$ cat src/rtl/mux_rr_arbiter.sv
// mux_rr_arbiter: 4-input round-robin arbiter driving a registered 4:1 mux.
//
// Ports
//   clk    : rising-edge clock
//   rst    : asynchronous active-high reset
//   req    : per-input ownership request, bit n requests mux input i[n]
//   i      : mux data inputs
//   grant  : one-hot grant, all-zero when idle
//   sel    : index of the granted input, holds its last value while idle
//   busy   : high while a grant is active
//   y      : registered mux output, loads i[sel] on every edge where busy=1
//
// Parameter
//   HOLD_MAX : maximum consecutive grant cycles per owner (2..15); only used
//              when the macro MUX_RR_HOLD_LIMIT_EN is defined.
//
// Macro MUX_RR_HOLD_LIMIT_EN adds a hold counter that forces a release after
// HOLD_MAX cycles when another input is waiting. Without it a grant lasts
// until its request drops.
//
// state   | meaning
// --------+-----------------------------------------------
// ST_IDLE | no grant active, waiting for any request
// ST_GRANT| exactly one grant bit high, owner is sel
module mux_rr_arbiter #(
   parameter int HOLD_MAX = 8
) (
   input  logic       clk,
   input  logic       rst,
   input  logic [3:0] req,
   input  logic [3:0] i,
   output logic [3:0] grant,
   output logic [1:0] sel,
   output logic       busy,
   output logic       y
);

   typedef enum logic {ST_IDLE, ST_GRANT} state_t;

   state_t     state_q, state_d;
   logic [1:0] ptr_q, ptr_d;
   logic [1:0] sel_q, sel_d;
   logic [3:0] grant_q, grant_d;
   logic       busy_q, busy_d;
   logic       y_q, y_d;
   logic       hold_expired;

   logic [1:0] srch_base;
   logic [3:0] srch_req;
   logic [1:0] srch_cand;
   logic [1:0] srch_idx;
   logic       srch_found;

`ifdef MUX_RR_HOLD_LIMIT_EN
   logic [3:0] hold_q, hold_d;

   assign hold_expired = (hold_q == 4'(HOLD_MAX - 1));

   always_ff @(posedge clk or posedge rst) begin
      if (rst) hold_q <= 4'd0;
      else     hold_q <= hold_d;
   end
`else
   assign hold_expired = 1'b0;
`endif

   // In GRANT the search starts just after the current owner and never picks
   // the owner itself, which covers both a normal release and a forced one.
   assign srch_base = (state_q == ST_GRANT) ? sel_q + 2'd1 : ptr_q;
   assign srch_req  = req & ~grant_q;

   always_comb begin
      srch_found = 1'b0;
      srch_idx   = srch_base;
      srch_cand  = srch_base;
      for (int k = 0; k < 4; k++) begin
         srch_cand = srch_base + 2'(k);
         if (!srch_found && srch_req[srch_cand]) begin
            srch_found = 1'b1;
            srch_idx   = srch_cand;
         end
      end
   end

   // State register
   always_ff @(posedge clk or posedge rst) begin
      if (rst) begin
         state_q <= ST_IDLE;
         ptr_q   <= 2'd0;
         sel_q   <= 2'd0;
         grant_q <= 4'b0000;
         busy_q  <= 1'b0;
         y_q     <= 1'b0;
      end else begin
         state_q <= state_d;
         ptr_q   <= ptr_d;
         sel_q   <= sel_d;
         grant_q <= grant_d;
         busy_q  <= busy_d;
         y_q     <= y_d;
      end
   end

   // Next-state logic
   always_comb begin
      state_d = state_q;
      ptr_d   = ptr_q;
      sel_d   = sel_q;
      grant_d = grant_q;
      busy_d  = busy_q;
      y_d     = busy_q ? i[sel_q] : y_q;
`ifdef MUX_RR_HOLD_LIMIT_EN
      hold_d  = hold_q;
`endif
      case (state_q)
         ST_IDLE: begin
            if (srch_found) begin
               state_d = ST_GRANT;
               grant_d = 4'b0001 << srch_idx;
               sel_d   = srch_idx;
               busy_d  = 1'b1;
`ifdef MUX_RR_HOLD_LIMIT_EN
               hold_d  = 4'd0;
`endif
            end
         end
         ST_GRANT: begin
`ifdef MUX_RR_HOLD_LIMIT_EN
            hold_d = hold_q + 4'd1;
`endif
            if (!req[sel_q] || (hold_expired && srch_found)) begin
               ptr_d = sel_q + 2'd1;
               if (srch_found) begin
                  grant_d = 4'b0001 << srch_idx;
                  sel_d   = srch_idx;
`ifdef MUX_RR_HOLD_LIMIT_EN
                  hold_d  = 4'd0;
`endif
               end else begin
                  state_d = ST_IDLE;
                  grant_d = 4'b0000;
                  busy_d  = 1'b0;
               end
            end else if (hold_expired) begin
               // Nobody else waiting: keep the owner and restart its window.
`ifdef MUX_RR_HOLD_LIMIT_EN
               hold_d = 4'd0;
`endif
            end
         end
         default: state_d = ST_IDLE;
      endcase
   end

   // Output logic
   always_comb begin
      grant = grant_q;
      sel   = sel_q;
      busy  = busy_q;
      y     = y_q;
   end

endmodule

$ cat config.mk
export PLATFORM = asap7
export DESIGN_NAME = mux_rr_arbiter
export DESIGN_NICKNAME = d
export VERILOG_FILES = /design/src/rtl/mux_rr_arbiter.sv
export SDC_FILE = /design/constraint.sdc
export NUM_CORES = 1
export LEC_CHECK = 0
export ABC_AREA = 1
export BUFFER_PORTS_ARGS = -buffer_cell BUFx4_ASAP7_75t_R
export CORE_AREA = 1 1 8.1 8.3
export CORNER = BC
export CTS_CLUSTER_DIAMETER = 50
export CTS_CLUSTER_SIZE = 40
export DETAILED_ROUTE_END_ITERATION = 8
export DIE_AREA = 0 0 9.1 9.3
export PLACE_DENSITY_LB_ADDON = 0.1
export SETUP_SLACK_MARGIN = 5.0
export SLEW_MARGIN = 25
export SYNTH_ARGS = -nofsm -noshare
export SYNTH_HDL_FRONTEND = slang
export SYNTH_SLANG_ARGS = --single-unit
$ cat constraint.sdc
# times in ps, capacitances in fF
create_clock -name clk -period 245 [get_ports clk]
set_clock_uncertainty 5 [all_clocks]
set_input_delay 49 -clock clk [delete_from_list [all_inputs] [get_ports clk]]
set_output_delay 49 -clock clk [all_outputs]
set_load 5 [all_outputs]
-- After elaboration in Yosys (flattened, before gate mapping)
Index checks and enable logic that the tools add are counted.
- flip-flop bits (word level): 11
- bits of input ports: 10
- output and inout port bits: 8
- add/subtract/negate cells: 4
- magnitude comparators: 5
- equality and inequality tests: 3
- shifts and indexed selects: 1
- multiplexer cells: 34
- bitwise gates (word level): 4
- reduce and logical (&&, ||, !) cells: 9
- operator list (cell ; number):
    2-bit by 3-bit < comparator with 1-bit output (second input constant) ; 5
    1-bit two-way mux ; 15
    1-bit binary-select mux with 2-bit select ; 6
    2-bit two-way mux ; 6
    4-bit two-way mux ; 3
    4-bit one-hot mux with 2 select lines ; 1
    2-bit != test (second input constant) ; 3
    2-bit by 1-bit adder with 2-bit output (second input constant) ; 2
    2-bit adder (second input constant) ; 2
    4-bit bitwise AND ; 1
    4-bit inverter ; 1
    1-bit one-hot mux with 2 select lines ; 2
    2-bit one-hot mux with 2 select lines ; 1
    2-bit AND reduction ; 2
    1-bit by 2-bit left shift with 4-bit output (first input constant) ; 1
    1-bit logical AND ; 3
    1-bit logical NOT ; 3
    3-bit AND reduction ; 1
    1-bit inverter ; 2

-- Logic depth before layout (Yosys ltp)
Gate-level depths: netlist of the first run.
- depth after elaboration: 18
- mapped depth: 15
- gate-level depth less buffers: 13

-- Worst setup path after synthesis of the first run
Ideal clock, no wire load.
- path type: register to register
- start: reg state_q
- end: reg grant_q[1], in the netlist grant[1]
- library setup time: 15.2 ps
- arrival time: 234.7 ps
- required time: 224.8 ps
- path slack: -9.9 ps
- cell stages (with the launch flop): 15
- buffers on the path: 2
- period minus slack after synthesis: 254.9 ps
- cell sequence: DFFASRHQNx1 BUFx6f NOR2x2 INVx4 NAND2x2 BUFx12f OAI21x1 INVx2 OAI21x1 AOI21x1 NAND2x1 OAI21x1 AND2x2 OAI21x1 OAI21x1
- longest elaborated chain between the ends: 17
- elaborated cells between the ends (all ways): 34
- those cells by class: add/sub: 3; eq/ne: 2; shift: 1; mux: 20; bitwise: 1; reduce/logical: 7
- RTL lines (item ; RTL line ; source):
    start: declaration ; 40 ; state_t state_q, state_d;
    start signal: assignment ; 95 ; state_q <= state_d;
    parallel branches: the longest is 17 deep, another holds 2-bit by 1-bit adder with 2-bit output ; n/a ;
    end signal: assignment ; 98 ; grant_q <= grant_d;
    end: declaration ; 43 ; logic [3:0] grant_q, grant_d;
Parallel ways; which one is timed is not known. The select of a mux whose other input is x is not followed.
A chain may end at the register's enable or synchronous reset.

-- Worst setup path after layout of the first run
- start: reg state_q
- end: reg grant_q[3], in the netlist grant[3]
Same word-level chain as after synthesis.

==> results of run 1 <==
==> layer usage <==
| metal | share of wire, % | track usage [%] |
|---|---|---|
| M2 | 39 | 15.6 |
| M5 | 3.0 | 1.70 |
| M3 | 53 | 14.2 |
| M4 | 5.0 | 1.71 |
| M6 | 0 | 0 |
| M7 | 0 | 0 |
==> worst max path at each step <==
| stage | slack [ps] | cells past startpoint | endpoint |
|---|---|---|---|
| 2_1_floorplan | -10 | 14 | grant[1] |
| 3_3_place_gp | -22 | 12 | grant[1] |
| 3_5_place_dp | -25 | 11 | grant[2] |
| 4_1_cts | -14 | 13 | grant[1] |
| 5_1_grt | -24 | 13 | grant[3] |
| 6_report | -16 | 13 | grant[3] |
==> cell usage in the layout (no fill, tap or decap) <==
master and n:
BUFx3 50, OAI21x1 28, NAND2x1 23, NOR2x1 20, INVx1 19, BUFx4 17
AOI21x1 12, DFFASRHQNx1 11, TIEHIx1 11, AND2x2 9, OA21x2 9, BUFx6f 8
NAND2x2 7, AO21x1 6, NOR2x2 5, AND3x1 4, BUFx2 4, INVx2 3
INVx3 2, XOR2x1 1, AND2x4 1, XOR2x2 1, INVx4 1, XNOR2x2 1
AO21x2 1, NAND3x1 1
==> worst max-delay path: stages, from the launching register on <==
cell and delay (ps):
DFFASRHQNx1 43, BUFx6f 18, NOR2x2 15, BUFx6f 16
NOR2x2 13, NOR2x1 16, OAI21x1 11, OA21x2 21
BUFx6f 15, NAND2x1 9, OAI21x1 17, AND2x2 20
OAI21x1 11, OAI21x1 11
==> flip-flops by register name, summed over array words and instances, names as in the netlist <==
| signal | flops |
|---|---|
| sel | 2 |
| state_q | 1 |
| y | 1 |
| busy | 1 |
| grant | 4 |
| ptr_q | 2 |
==> layout make-up <==
class	instances	area (um2)	area share [%]
tie cells	11	0.481	1.68
clock buffers	4	0.292	1.02
well taps	52	1.52	5.30
inverters	25	1.24	4.33
flip-flops and latches	11	4.17	14.6
multi-input cells	129	13.7	47.7
repair buffers	75	7.28	25.4
==> repair_timing <==
action,4_1_cts,5_1_grt
endpoints found under the setup margin,8,8
setup buffers,8,3
pin swaps,20,17
resized for setup,6,5
cloned,2,0
==> kinds of logic after synthesis <==
logic type                Yosys count  share of synthesized area, %
xor gates and xnor gates            3                          2.59
DFF                                11                          21.8
and+or+nand+nor                    68                          32.7
buffers and inverters              30                          10.2
AOI/OAI and AO/OA                  56                          32.5
other                               1                         0.229
==> per-stage QoR <==
step / setup TNS (ps) / instances / instance area (um2) / setup WS [ps] / hold slack (ps)
3_3_place_gp: -126 / 290 / 26.4 / -21.6 / 40.5
2_1_floorplan: -35.6 / 179 / 19.6 / -9.88 / 39.0
4_1_cts: -75.8 / 304 / 28.1 / -13.7 / 32.4
3_5_place_dp: -146 / 290 / 26.4 / -25.0 / 41.2
5_1_grt: -162 / 307 / 28.6 / -23.9 / 32.6
6_report: -93.6 / 307 / 28.6 / -16.2 / 31.7
==> flow_summary_export.csv, run 1 <==
group,metric,value,unit
run_status,outcome,"complete, but fails checks",
run_status,violations,"negative setup slack",
floorplanning,die-area,84.6,um2
yosys,synth.top_cells.by_count,"28 x OAI21x1, 27 x NAND2x1, 22 x NOR2x1, 20 x INVx1, 12 x AOI21x1",
cts,clock_path_buffers,2,
timing,rsz0062_at_grt,"true",
floorplanning,start_util,38.5,%
critical_path,cp_max_fo,7,
detailed_routing,drc,0,
yosys,synth_area_leaders,"DFFASRHQNx1 22%, OAI21x1 17%, NAND2x1 12%, NOR2x1 10%, AOI21x1 7.3%",
timing,period_minus_slack,261,ps
critical_path,r2r_slack,-16,ps
place,hpwl,353,um
yosys,synth.most_common_cell,"OAI21x1",
critical_path,r2r_cells,13,
cts,insertion_delay,30,ps
final_layout,area_growth,49.7,%
floorplanning,num_rows,26,
global_routing,grt_pass1_vias,1694,
timing,tightestPinTransition,69.8,ps
yosys,synth.top_cell.area_share,21.8,%
flow_run,maxCapViolCount,0,
place,port-buffer-count,17,
floorplanning,chipWidth,9.10,um
yosys,synthesis.instances,169,
detailed_routing,drtIter0Drc,3,
critical_path,cp-end-kind,"flip-flop",
cts,clock-root-buffer,"BUFx2",
critical_path,r2r-start,"state_q",
final_layout,fill_cells,305,
yosys,ys_seq_area_share,21.8,%
cts,hold_buffers,0,
detailed_routing,routed_wl,440,um
critical_path,reg2reg_to,"grant[3]",
detailed_routing,antenna_left,0,
critical_path,crit_type,"flip-flop to flip-flop",
critical_path,worstPathArrival,273,ps
yosys,ys_types,24,
place,place_congestion,0.524,
yosys,synth_seq_cells,11,
global_routing,grt_util_all_layers,6.88,%
cts,numCtsBuffers,3,
cts,cts_tree,"built",
timing,hold_viol,0,
detailed_routing,dr.pass1.iters,3,
critical_path,start_kind,"flip-flop",
final_layout,final_core_util,57.7,%
yosys,mappedNetlistArea,19.1,um2
global_routing,grt_overflow,0,
yosys,avgSynthCellArea,0.113,um2
timing,finalSetupViolations,8,
detailed_routing,vias,1716,
timing,worst_slew_margin_rel,78.2,%
detailed_routing,m2Wirelength,170,um
timing,max_freq,3830,MHz
critical_path,critPathLaunch,"state_q",
detailed_routing,dr_wl_m3,234,um
detailed_routing,avgRoutedWirePerCell,1.43,um
floorplanning,pin_count,18,
yosys,yosys_warnings,1,
global_routing,grt_max_degree,12,
timing,maxSlewViolCount,0,
timing,post-route-period-util,107,%
detailed_routing,vias_per_cell,5.59,
detailed_routing,wl_m4,22,um
floorplanning,die_height,9.30,um
final_layout,fin_nets,266,
cts,htree_levels,1,
final_layout,diodes,0,
worst_hold_path,hold_class,"primary input to async pin",
global_routing,grt_pass1_wl,746,um
final_layout,drive_gt1_share,46.7,%
cts,clock_sinks,11,
cts,clkTransAtPathRegs,16,ps
timing,final.setup.worst_slack,-16.2,ps
yosys,synthArstFlopShare,100,%
yosys,synth_ff_type,"DFFASRHQNx1",
yosys,synth_top_area_cell,"DFFASRHQNx1",
floorplanning,coreArea,49.7,um2
critical_path,critPathRequiredTime,257,ps
Power of run 1 is left out: the tool's default activity adds up to more than one toggle a clock period on the data nets, which glitch-free logic cannot reach.
==> inputs of run 2 (changes only) <==
- CORE_AREA: 1 1 8.1 8.3 -> 1 1 7.2 7.4
- DIE_AREA: 0 0 9.1 9.3 -> 0 0 8.2 8.4
- PLACE_DENSITY_LB_ADDON: 0.1 -> 0.12
==> run 2 against run 1 <==
  * The flow still finishes with violations (negative setup slack)
  * Setup slack worse by 0.29 ps
  * Register-to-register slack hardly changed
  * Routed wire length is 7.7% lower
  * Critical path depth is 1 lower
  * Critical endpoint unchanged
==> flow_summary_export.csv, run 2 (synthesis results as in run 1) <==
group,metric,value,unit
timing,post-route-period-util,107,%
final_layout,regArea,4.17,um2
timing,tightestPinTransition,67.1,ps
detailed_routing,vias_per_cell,5.49,
floorplanning,die-area,68.9,um2
final_layout,largest_register_ff_count,4,
critical_path,r2r-start,"state_q",
run_status,violations,"negative setup slack",
timing,worst_slew_margin_rel,79.0,%
timing,hold_viol,0,
critical_path,reg2reg_to,"grant[3]",
worst_hold_path,hold_class,"primary input to async pin",
detailed_routing,avgRoutedWirePerCell,1.38,um
cts,htree_levels,1,
detailed_routing,dr.pass1.iters,2,
place,hpwl,342,um
detailed_routing,wl_m4,25,um
final_layout,final_common_cell,"BUFx3",
cts,cts_tree,"built",
floorplanning,start_util,50.0,%
detailed_routing,dr_wl_m3,233,um
place,place_ws,-18.5,ps
detailed_routing,drtIter0Drc,7,
detailed_routing,drc,0,
timing,rsz0062_at_grt,"true",
final_layout,diodes,0,
floorplanning,chipWidth,8.20,um
floorplanning,num_rows,23,
detailed_routing,m2Wirelength,137,um
global_routing,grt_max_degree,12,
final_layout,final_core_util,73.3,%
floorplanning,pin_count,18,
place,place_congestion,0.511,
cts,numCtsBuffers,3,
cts,clkTransAtPathRegs,16,ps
run_status,outcome,"complete, but fails checks",
critical_path,r2r_slack,-17,ps
critical_path,start_kind,"flip-flop",
cts,clock_path_buffers,2,
global_routing,grt_util_all_layers,8.29,%
timing,setup_tns,-89.1,ps
critical_path,cp-end-kind,"flip-flop",
cts,clock-root-buffer,"BUFx2",
floorplanning,die_height,8.40,um
final_layout,area_growth,46.4,%
global_routing,grt_pass1_vias,1678,
final_layout,multi_input_area,13.5,um2
flow_run,maxCapViolCount,0,
detailed_routing,routed_wl,406,um
detailed_routing,antenna_left,0,
cts,insertion_delay,30,ps
critical_path,critPathRequiredTime,256,ps
global_routing,grt_pass1_wl,726,um
final_layout,fin_nets,260,
final_layout,fill_cells,225,
place,port-buffer-count,17,
detailed_routing,vias,1619,
timing,period_minus_slack,262,ps
critical_path,worstPathArrival,273,ps
timing,max_freq,3820,MHz
critical_path,r2r_cells,12,
timing,maxSlewViolCount,0,
final_layout,drive_gt1_share,45.8,%
critical_path,cp_max_fo,7,
timing,final.setup.worst_slack,-16.5,ps
floorplanning,coreArea,38.2,um2
timing,finalSetupViolations,7,
cts,clock_sinks,11,
critical_path,crit_type,"flip-flop to flip-flop",
final_layout,layout_common_cells,"46 x BUFx3, 28 x OAI21x1, 24 x NAND2x1, 21 x NOR2x1, 18 x INVx1",
global_routing,grt_overflow,0,
-- run 2: layout make-up --
cell class	instances	area share, %
sequential	11	14.9
tap	46	4.79
inverter	25	4.48
clock buffer	4	1.61
multi-input combinational	128	48.3
tie	11	1.72
timing repair buffer	70	24.2
-- run 2: worst max-delay path by stage --
stage               slack [ps]     from  cells past startpoint  endpoint
floorplan                  -10  state_q                     14  grant[1]
global placement           -14   sel[0]                     13  grant[3]
detailed placement         -18   sel[0]                     13  grant[3]
CTS                        -17   sel[0]                     13  grant[2]
global route               -27   sel[0]                     13  grant[1]
finish                     -17  state_q                     12  grant[3]
-- run 2: repair_timing --
action	CTS	global route
pin swaps	12	3
endpoints found under the setup margin	7	8
resized for setup	7	3
cloned	1	0
hold buffers	0	0
setup buffers	5	1
-- run 2: through the flow --
step	hold slack, ps	instances	cell area [um2]
final	31.4	295	28.0
after global routing	31.4	295	28.0
after CTS	31.7	294	27.7
after detailed placement	42.3	284	26.3
after global placement	41.0	284	26.3
after floorplan	39.0	179	19.6
-- run 2: worst max-delay path, stage by stage (launching register included) --
cell         delay [ps]
DFFASRHQNx1          44
BUFx6f               19
AND2x2               20
NOR2x2               15
BUFx6f               17
XOR2x2               25
BUFx3                14
NOR2x1                8
OAI21x1              16
OAI21x1              18
NOR2x1               17
OAI21x1              13
OAI21x1              12
-- run 2: layer usage --
layer,track usage (%),vias to the layer above,share of wire [%]
M1,-,684,-
M2,15.6,866,34
M3,20.1,60,57
M4,2.04,9,6.2
M5,2.07,0,2.2
M6,0,0,0
M7,0,-,0
Power of run 2 is left out for the same reason.
==> inputs of run 3 (changes only) <==
- SETUP_SLACK_MARGIN: 5.0 -> 20.0
==> run 3 against run 2 <==
  * Core utilization is essentially flat
  * Critical endpoint is now grant[2]
  * Via count grew 1.4%
  * Die area is the same
  * Highest routed layer unchanged
  * Clock-buffer cell count is the same
  * Sequential cell count is the same
  * Routed wire length grew 1.7%
  * Register-to-register slack is essentially flat
  * First-iteration DRC count grew 130%
  * Critical path depth grew 2
  * Worst hold slack gained 0.15 ps
  * Critical path type unchanged
  * Final cell count grew 1.0%
  * The flow still finishes with violations (negative setup slack)
  * Sequential share of layout area is essentially flat
==> flow_summary_export.csv, run 3 (synthesis results as in run 1) <==
group,metric,value,unit
cts,clock_path_buffers,2,
global_routing,grt_util_all_layers,8.04,%
cts,htree_levels,1,
critical_path,cpPeakStageDelay,48,ps
final_layout,area_growth,46.5,%
floorplanning,pin_count,18,
global_routing,grt_pass1_vias,1649,
detailed_routing,routed_wl,413,um
cts,clock_sinks,11,
place,dp.cells,281,
worst_hold_path,hold_class,"primary input to async pin",
cts,cts_tree,"built",
timing,setup_tns,-89.8,ps
detailed_routing,avgRoutedWirePerCell,1.39,um
detailed_routing,vias,1642,
timing,worst_slew_margin_rel,79.0,%
critical_path,worstPathCellList,"BUFx3 > NOR2x2 > INVx4 > NAND2x2 > OAI21x1 > INVx2 > BUFx3 > NOR2x1 > OAI21x1 > OAI21x1 > BUFx3 > NOR2x1 > OAI21x1 > OAI21x1",
timing,whs,31.5,ps
critical_path,cp_max_fo,6,
cts,clkTransAtPathRegs,17,ps
final_layout,layout_common_cells,"51 x BUFx3, 28 x OAI21x1, 24 x NAND2x1, 20 x NOR2x1, 19 x INVx1",
detailed_routing,antenna_left,0,
floorplanning,die-area,68.9,um2
floorplanning,chipWidth,8.20,um
run_status,outcome,"complete, but fails checks",
floorplanning,num_rows,23,
timing,period_minus_slack,261,ps
timing,maxSlewViolCount,0,
place,place_congestion,0.510,
critical_path,worst-path-buf-inv,5,
final_layout,drive_gt1_share,46.0,%
cts,clock-root-buffer,"BUFx2",
critical_path,cp-end-kind,"flip-flop",
critical_path,crit_type,"flip-flop to flip-flop",
cts,hold_buffers,0,
floorplanning,die_height,8.40,um
floorplanning,start_util,50.0,%
timing,rsz0062_at_grt,"true",
global_routing,grt_overflow,0,
flow_run,maxCapViolCount,0,
place,port-buffer-count,17,
cts,numCtsBuffers,3,
final_layout,fin_cells,298,
place,placed_cell_area,25.9,um2
final_layout,fin_nets,263,
critical_path,cp_slowest_cell,"DFFASRHQNx1",
detailed_routing,dr.pass1.iters,3,
detailed_routing,drtIter0Drc,16,
final_layout,largest_register_ff_count,4,
run_status,violations,"negative setup slack",
final_layout,diodes,0,
floorplanning,coreArea,38.2,um2
critical_path,critPathRequiredTime,256,ps
cts,insertion_delay,30,ps
critical_path,worstPathArrival,272,ps
global_routing,grt_max_degree,12,
detailed_routing,vias_per_cell,5.51,
place,hpwl,343,um
detailed_routing,drc,0,
timing,finalSetupViolations,7,
critical_path,start_kind,"flip-flop",
final_layout,fin_area,28.0,um2
final_layout,final_common_cell,"BUFx3",
critical_path,cp_common_cell,"OAI21x1",
timing,final.setup.worst_slack,-16.4,ps
timing,max_freq,3830,MHz
timing,hold_viol,0,
critical_path,cpLargestDelayFamily,"compound AO/OA/AOI/OAI gates",
global_routing,grt_pass1_wl,711,um
timing,tightestPinTransition,67.2,ps
timing,post-route-period-util,107,%
[run 3: worst reg2reg max path, stage delays in order (launching register included)]
cell and delay, ps:
DFFASRHQNx1 48, BUFx3 19, NOR2x2 12, INVx4 10, NAND2x2 19, OAI21x1 19
INVx2 12, BUFx3 14, NOR2x1 8, OAI21x1 15, OAI21x1 17, BUFx3 18
NOR2x1 8, OAI21x1 11, OAI21x1 11
[run 3: per-stage QoR]
stage                     setup WS [ps]  util [%]
final                             -16.4      73.3
after global routing              -27.1      73.3
after CTS                         -14.2      72.1
after detailed placement          -23.6      67.8
after global placement            -20.1      67.8
after floorplan                   -9.78         -
[run 3: cell type report]
cell class	count	area [um2]
Fill cell	201	10.2
Sequential cell	11	4.17
Tie cell	11	0.481
Multi-Input combinational cell	129	13.6
Clock buffer	4	0.452
Tap cell	46	1.34
Inverter	25	1.24
Timing Repair Buffer	72	6.78
[run 3: worst paths after layout]
check                      startpoint        to  slack (ps)  cells past startpoint
max                            sel[0]  grant[2]         -16                     14
min                               rst         y          32                      2
max reg2reg                    sel[0]  grant[2]         -16                     14
min reg2reg                      busy         y          42                      1
max in group asynchronous         rst  grant[2]         190                      2
min in group clk                 busy         y          42                      1
[run 3: timing repair]
action                     in CTS  in global routing
resized for setup               4                  5
pin swaps                       9                 19
gates cloned                    2                  0
setup buffers                   8                  3
setup endpoints to repair       8                 10
[run 3: layer usage]
layer  routed length (um)  global-route usage [%]
M5                      6                    1.68
M7                      0                       0
M4                     27                    1.80
M2                    147                    16.1
M6                      0                       0
M3                    232                    19.1
Power of run 3 is left out for the same reason.
